**src/rtl/sm_pkg.sv**
```systemverilog
// Shared types and width helpers for the stable-matching datapath.
// Used by the preference loader and by matcher-side control.
package sm_pkg;

  typedef enum logic [1:0] {
    IDLE   = 2'd0,
    LOAD_R = 2'd1,
    LOAD_S = 2'd2,
    DONE   = 2'd3
  } sm_state_e;

  // ceil(log2(n)), never below 1 so every field is at least one bit
  function automatic int log2(input int n);
    int r;
    r = 1;
    while ((1 << r) < n) r++;
    return r;
  endfunction

  function automatic int max2(input int a, input int b);
    return (a > b) ? a : b;
  endfunction

  function automatic int pref_w(input int kr, input int ks,
                                input int s, input int r);
    return r * kr * log2(s) + s * ks * log2(r);
  endfunction

  localparam int DEF_KR    = 10;
  localparam int DEF_KS    = 10;
  localparam int DEF_S     = 10;
  localparam int DEF_R     = DEF_S;
  localparam int DEF_LOG_S = log2(DEF_S);
  localparam int DEF_LOG_R = log2(DEF_R);
  localparam int DEF_W     = max2(DEF_LOG_S, DEF_LOG_R);
  localparam int DEF_PW    = pref_w(DEF_KR, DEF_KS, DEF_S, DEF_R);

endpackage

```
**src/rtl/sm_pref_range_check.sv**
```systemverilog
// Flags a preference entry that does not name a valid member.
// Instanced by the loader only when SM_PREF_RANGE_CHECK_EN is defined.
module sm_pref_range_check #(
  parameter int W = 4
) (
  input  logic [W-1:0] value,
  input  logic [W:0]   limit,
  input  logic         enable,
  output logic         oor
);

  assign oor = enable && ({1'b0, value} >= limit);

endmodule

```
**src/rtl/stable_matching_pref_loader.sv**
```systemverilog
// Serial loader building the packed rPref/sPref vector for stable_matching_comb.
// Optional entry range checking via macro SM_PREF_RANGE_CHECK_EN.
module stable_matching_pref_loader
  import sm_pkg::*;
#(
  parameter  int Kr    = DEF_KR,
  parameter  int Ks    = DEF_KS,
  parameter  int S     = DEF_S,
  parameter  int R     = S,
  localparam int LOG_S = log2(S),
  localparam int LOG_R = log2(R),
  localparam int W     = max2(LOG_S, LOG_R),
  localparam int PW    = pref_w(Kr, Ks, S, R)
) (
  input  logic          clk,
  input  logic          rst_n,
  input  logic          start,
  input  logic          in_valid,
  output logic          in_ready,
  input  logic [W-1:0]  in_data,
  output logic [PW-1:0] p_input,
  output logic          out_valid,
  input  logic          out_ack,
  output logic          busy,
  output logic          err
);

  localparam int MW    = log2(max2(R, S));
  localparam int KW    = log2(max2(Kr, Ks));
  localparam int S_OFS = R * Kr * LOG_S;

  sm_state_e       state_q, state_d;
  logic [MW-1:0]   m_q, m_d;
  logic [KW-1:0]   k_q, k_d;
  logic [PW-1:0]   p_q, p_d;
  logic            beat;
  logic            k_last;
  logic            m_last;
  int              idx;

  assign in_ready  = (state_q == LOAD_R) || (state_q == LOAD_S);
  assign beat      = in_valid && in_ready;
  assign out_valid = (state_q == DONE);
  assign busy      = (state_q != IDLE);
  assign p_input   = p_q;

  assign k_last = (state_q == LOAD_R) ? (k_q == KW'(Kr - 1))
                                      : (k_q == KW'(Ks - 1));
  assign m_last = (state_q == LOAD_R) ? (m_q == MW'(R - 1))
                                      : (m_q == MW'(S - 1));

  always_comb begin
    state_d = state_q;
    m_d     = m_q;
    k_d     = k_q;
    p_d     = p_q;
    idx     = 0;
    unique case (state_q)
      IDLE: begin
        if (start) begin
          state_d = LOAD_R;
          p_d     = '0;
          m_d     = '0;
          k_d     = '0;
        end
      end
      LOAD_R: begin
        if (beat) begin
          idx = LOG_S * Kr * int'(m_q) + LOG_S * int'(k_q);
          p_d[idx +: LOG_S] = in_data[LOG_S-1:0];
          if (k_last && m_last) state_d = LOAD_S;
        end
      end
      LOAD_S: begin
        if (beat) begin
          idx = S_OFS + LOG_R * Ks * int'(m_q) + LOG_R * int'(k_q);
          p_d[idx +: LOG_R] = in_data[LOG_R-1:0];
          if (k_last && m_last) state_d = DONE;
        end
      end
      DONE: begin
        if (out_ack) state_d = IDLE;
      end
      default: state_d = IDLE;
    endcase
    // row/list walk shared by both load phases
    if (beat) begin
      if (k_last) begin
        k_d = '0;
        m_d = m_last ? '0 : m_q + MW'(1);
      end else begin
        k_d = k_q + KW'(1);
      end
    end
  end

  always_ff @(posedge clk or negedge rst_n) begin
    if (!rst_n) begin
      state_q <= IDLE;
      m_q     <= '0;
      k_q     <= '0;
      p_q     <= '0;
    end else begin
      state_q <= state_d;
      m_q     <= m_d;
      k_q     <= k_d;
      p_q     <= p_d;
    end
  end

`ifdef SM_PREF_RANGE_CHECK_EN
  logic         err_q, err_d;
  logic         oor;
  logic [W-1:0] rc_value;
  logic [W:0]   rc_limit;

  assign rc_value = (state_q == LOAD_R) ? W'(in_data[LOG_S-1:0])
                                        : W'(in_data[LOG_R-1:0]);
  assign rc_limit = (state_q == LOAD_R) ? (W+1)'(S) : (W+1)'(R);

  sm_pref_range_check #(
    .W(W)
  ) u_range_check (
    .value  (rc_value),
    .limit  (rc_limit),
    .enable (beat),
    .oor    (oor)
  );

  always_comb begin
    err_d = err_q;
    if (state_q == IDLE && start) err_d = 1'b0;
    else if (oor)                 err_d = 1'b1;
  end

  always_ff @(posedge clk or negedge rst_n) begin
    if (!rst_n) err_q <= 1'b0;
    else        err_q <= err_d;
  end

  assign err = err_q;
`else
  assign err = 1'b0;
`endif

endmodule

```
**config.mk**
```make
export PLATFORM = ihp-sg13g2
export DESIGN_NAME = stable_matching_pref_loader
export DESIGN_NICKNAME = d
export VERILOG_FILES = /design/src/rtl/sm_pkg.sv /design/src/rtl/sm_pref_range_check.sv /design/src/rtl/stable_matching_pref_loader.sv
export SDC_FILE = /design/constraint.sdc
export NUM_CORES = 2
export LEC_CHECK = 0
export BUFFER_PORTS_ARGS = -buffer_cell sg13g2_buf_2
export CAP_MARGIN = 40
export CORE_ASPECT_RATIO = 0.5
export CORE_MARGIN = 24
export CORE_UTILIZATION = 30
export DETAILED_ROUTE_END_ITERATION = 8
export PLACE_DENSITY = 0.55
export SYNTH_ARGS = -nofsm -noshare
export SYNTH_HDL_FRONTEND = slang
export SYNTH_SLANG_ARGS = --single-unit
export TNS_END_PERCENT = 5
```
**constraint.sdc**
```tcl
create_clock -name clk -period 5.69 [get_ports clk]
set_input_delay 0.569 -clock clk [delete_from_list [all_inputs] [get_ports clk]]
set_output_delay 0.569 -clock clk [all_outputs]
set_load 0.05 [all_outputs]
```
==> impl_metrics.env <==
export IMPL_fin_tns_setup_ps=0
export IMPL_rows=92
export IMPL_cp_end_kind="register"
export IMPL_synth_xor_area_share_pct=0.314
export IMPL_arrival_ps=4270
export IMPL_gr_total_overflow=0
export IMPL_fin_crit_ps=4020
export IMPL_holdCritPathClass="reg -> reg"
export IMPL_cts_resized_gates=0
export IMPL_slew_violations=0
export IMPL_ys_flop_type="dfrbpq_1"
export IMPL_drc=0
export IMPL_nets=5375
export IMPL_io_buffers=811
export IMPL_reg2reg_from="m_q[1]"
export IMPL_ys_ff_latch=810
export IMPL_die_h_um=399
export IMPL_outcome="complete, but fails checks"
export IMPL_cap_viol_max_count=0
export IMPL_die_area_um2=299000
export IMPL_dr_first_iter_drc_count=4710
export IMPL_rr_worst_depth=13
export IMPL_n_antenna_cell=0
export IMPL_synthCells=4532
export IMPL_start_kind="register"
export IMPL_antenna_found_initial=0
export IMPL_stdcell_count=5375
export IMPL_drive_gt1_share_pct=18.9
export IMPL_hold_buffers=0
export IMPL_grtUsageTotal_pct=12.2
export IMPL_antenna_left=0
export IMPL_cts_buffers=119
export IMPL_relSlewSlack_pct=52.8
export IMPL_die_w_um=750
export IMPL_synth_compound_area_share_pct=18.6
export IMPL_routed_wl_mm=298
export IMPL_p_leak_nw=10400
export IMPL_viasPerCell=7.56
export IMPL_whs_ps=283
export IMPL_drv_fanout=1
export IMPL_grt_pass1_vias=38800
export IMPL_synthMuxAreaShare_pct=0.491
export IMPL_htree_levels=4
export IMPL_stdcell_area_um2=85400
export IMPL_required_ps=5940
export IMPL_ir_drop_mv=8.65
export IMPL_regToRegSetupSlack_ps=1670
export IMPL_worstHoldPathCells=2
export IMPL_worstMarginPinSlew_ps=1180
export IMPL_synth_yosys_seq_area_share_pct=53.7
export IMPL_fin_skew_ps=21.4
export IMPL_fmax_mhz=249
export IMPL_rsz0062_at_grt="no"
export IMPL_synth_fp_nets=4541
export IMPL_rr_endpoint="p_input[671]"
export IMPL_grt_max_degree=17
export IMPL_power_density_nw_per_um2=236
export IMPL_start_util_pct=30.3
export IMPL_violations="fanout limit"
export IMPL_setup_violations=0
export IMPL_drt_first_pass_iters=5
export IMPL_grt_pass1_wl_mm=394
export IMPL_fin_util_pct=35.0
export IMPL_worst_setup_path_type="reg -> reg"
export IMPL_io_pins=813
export IMPL_synthToLayoutAreaGrowth_pct=15.5
export IMPL_hp_start="p_input[19]"
export IMPL_synth_comb_area_leader="compound AO/OA/AOI/OAI gates"
export IMPL_cts_sinks=810
export IMPL_clockBufferDepth=3
export IMPL_vias=40600
export IMPL_hold_viol=0
export IMPL_dp_cells=5245
export IMPL_ys_types=38
export IMPL_cts_setup_buffers=0
export IMPL_hold_end="p_input[19]"
export IMPL_taps=0
export IMPL_cts_tree="built"
export IMPL_synth_simple_area_share_pct=16.5
export IMPL_yosys_warnings=1
export IMPL_syn_area_um2=73900
export IMPL_placed_cell_area_um2=79500
export IMPL_dp_hpwl_mm=247
export IMPL_clk_pin_slew_ps=30
export IMPL_wl_per_cell_um=55.4
export IMPL_timing_final_crit_share_pct=70.7
export IMPL_core_um2=244000
export IMPL_place_congestion=0.626
export IMPL_crit_fanout=8
export IMPL_clockRootBuffer="buf_16"
export IMPL_insertion_delay_ps=380
export IMPL_synth_avg_cell_area_um2=16.3
## critical path: stages (launching register included)
cell and delay [ps]:
dfrbpq_1 280, buf_1 210, nand2_1 140, nor4_1 230, a21o_1 220, nand4_1 480
nand3b_1 450, buf_1 260, buf_1 220, nand3_1 450, buf_1 240, nor3_1 470
nand3b_1 190, o21ai_1 50
## logic make-up after synthesis
family / after synthesis
AND/OR/NAND/NOR: 1368
XOR/XNOR: 16
multiplexers: 20
buffers and inverters: 997
other: 1
flip-flops: 810
AO/OA/AOI/OAI: 1320
## registers in the layout (all words and copies together), names as in the netlist
register  count
k_q           4
state_q       2
m_q           4
p_input     800
## placed cells by master (no fill, tap or decap), types with 6 or more instances in the layout
cell / instances
xnor2_1: 10
nand4_1: 62
and2_1: 72
nor3_1: 112
nor2_1: 196
or3_1: 12
nor3_2: 27
and3_2: 6
and3_1: 29
nand2_1: 401
nand2b_1: 87
buf_16: 130
a221oi_1: 61
inv_1: 365
dfrbpq_1: 810
nor4_1: 47
nor2_2: 7
a22oi_1: 225
or2_1: 46
and4_1: 6
nor2b_1: 18
xor2_1: 6
a21oi_2: 12
buf_2: 815
a21o_1: 279
nor4_2: 11
nand3_1: 198
mux2_1: 20
o21ai_1: 642
buf_1: 529
nand3b_1: 21
a21oi_1: 101
## synthesized netlist by cell type (61+ instances only)
master	number	area, um^2
dfrbpq_1	810	39700
o21ai_1	642	5820
buf_1	416	3020
nand2_1	401	2910
inv_1	365	1990
a21o_1	279	3540
a22oi_1	225	2440
nand3_1	198	1800
nor2_1	196	1420
buf_2	135	1220
nor3_1	112	1020
a21oi_1	101	916
nand2b_1	87	789
and2_1	72	653
nand4_1	62	675
a221oi_1	61	885
## routing by layer
metal / track usage (%) / wire [um]
Metal2: 29.6 / 144000
Metal3: 18.1 / 120000
Metal4: 1.36 / 25200
Metal5: 0.961 / 7720
## through the flow
step / worst slack (ps) / total power [mW]
after global placement: 1830 / 14.8
after CTS: 1880 / 19.9
after floorplan: 3520 / 12.7
final: 1670 / 20.1
after global routing: 1500 / 20.5
after detailed placement: 1830 / 14.8
## power by group
part,internal [mW],total [mW],switching [mW]
Sequential,8.57,8.95,0.372
Clock,3.31,5.17,1.85
Combinational,1.22,6.00,4.79
## worst max path at each step
stage	startpoint	endpoint	slack [ps]	cells past startpoint
after floorplan	m_q[1]	p_input[119]	3520	17
after global placement	m_q[1]	p_input[671]	1830	13
after detailed placement	m_q[1]	p_input[671]	1830	13
after CTS	m_q[1]	p_input[671]	1880	13
after global routing	m_q[1]	p_input[671]	1500	13
final	m_q[1]	p_input[671]	1670	13
## cell type report
| class | count | area, um^2 |
|---|---|---|
| multi-input cells | 2724 | 26600 |
| repair buffers | 1344 | 11200 |
| flip-flops and latches | 810 | 39700 |
| tie cells | 1 | 7.26 |
| clock buffers | 130 | 5900 |
| fillers | 15700 | 159000 |
| inverters | 366 | 1990 |
(Power assumes the default switching activity.)
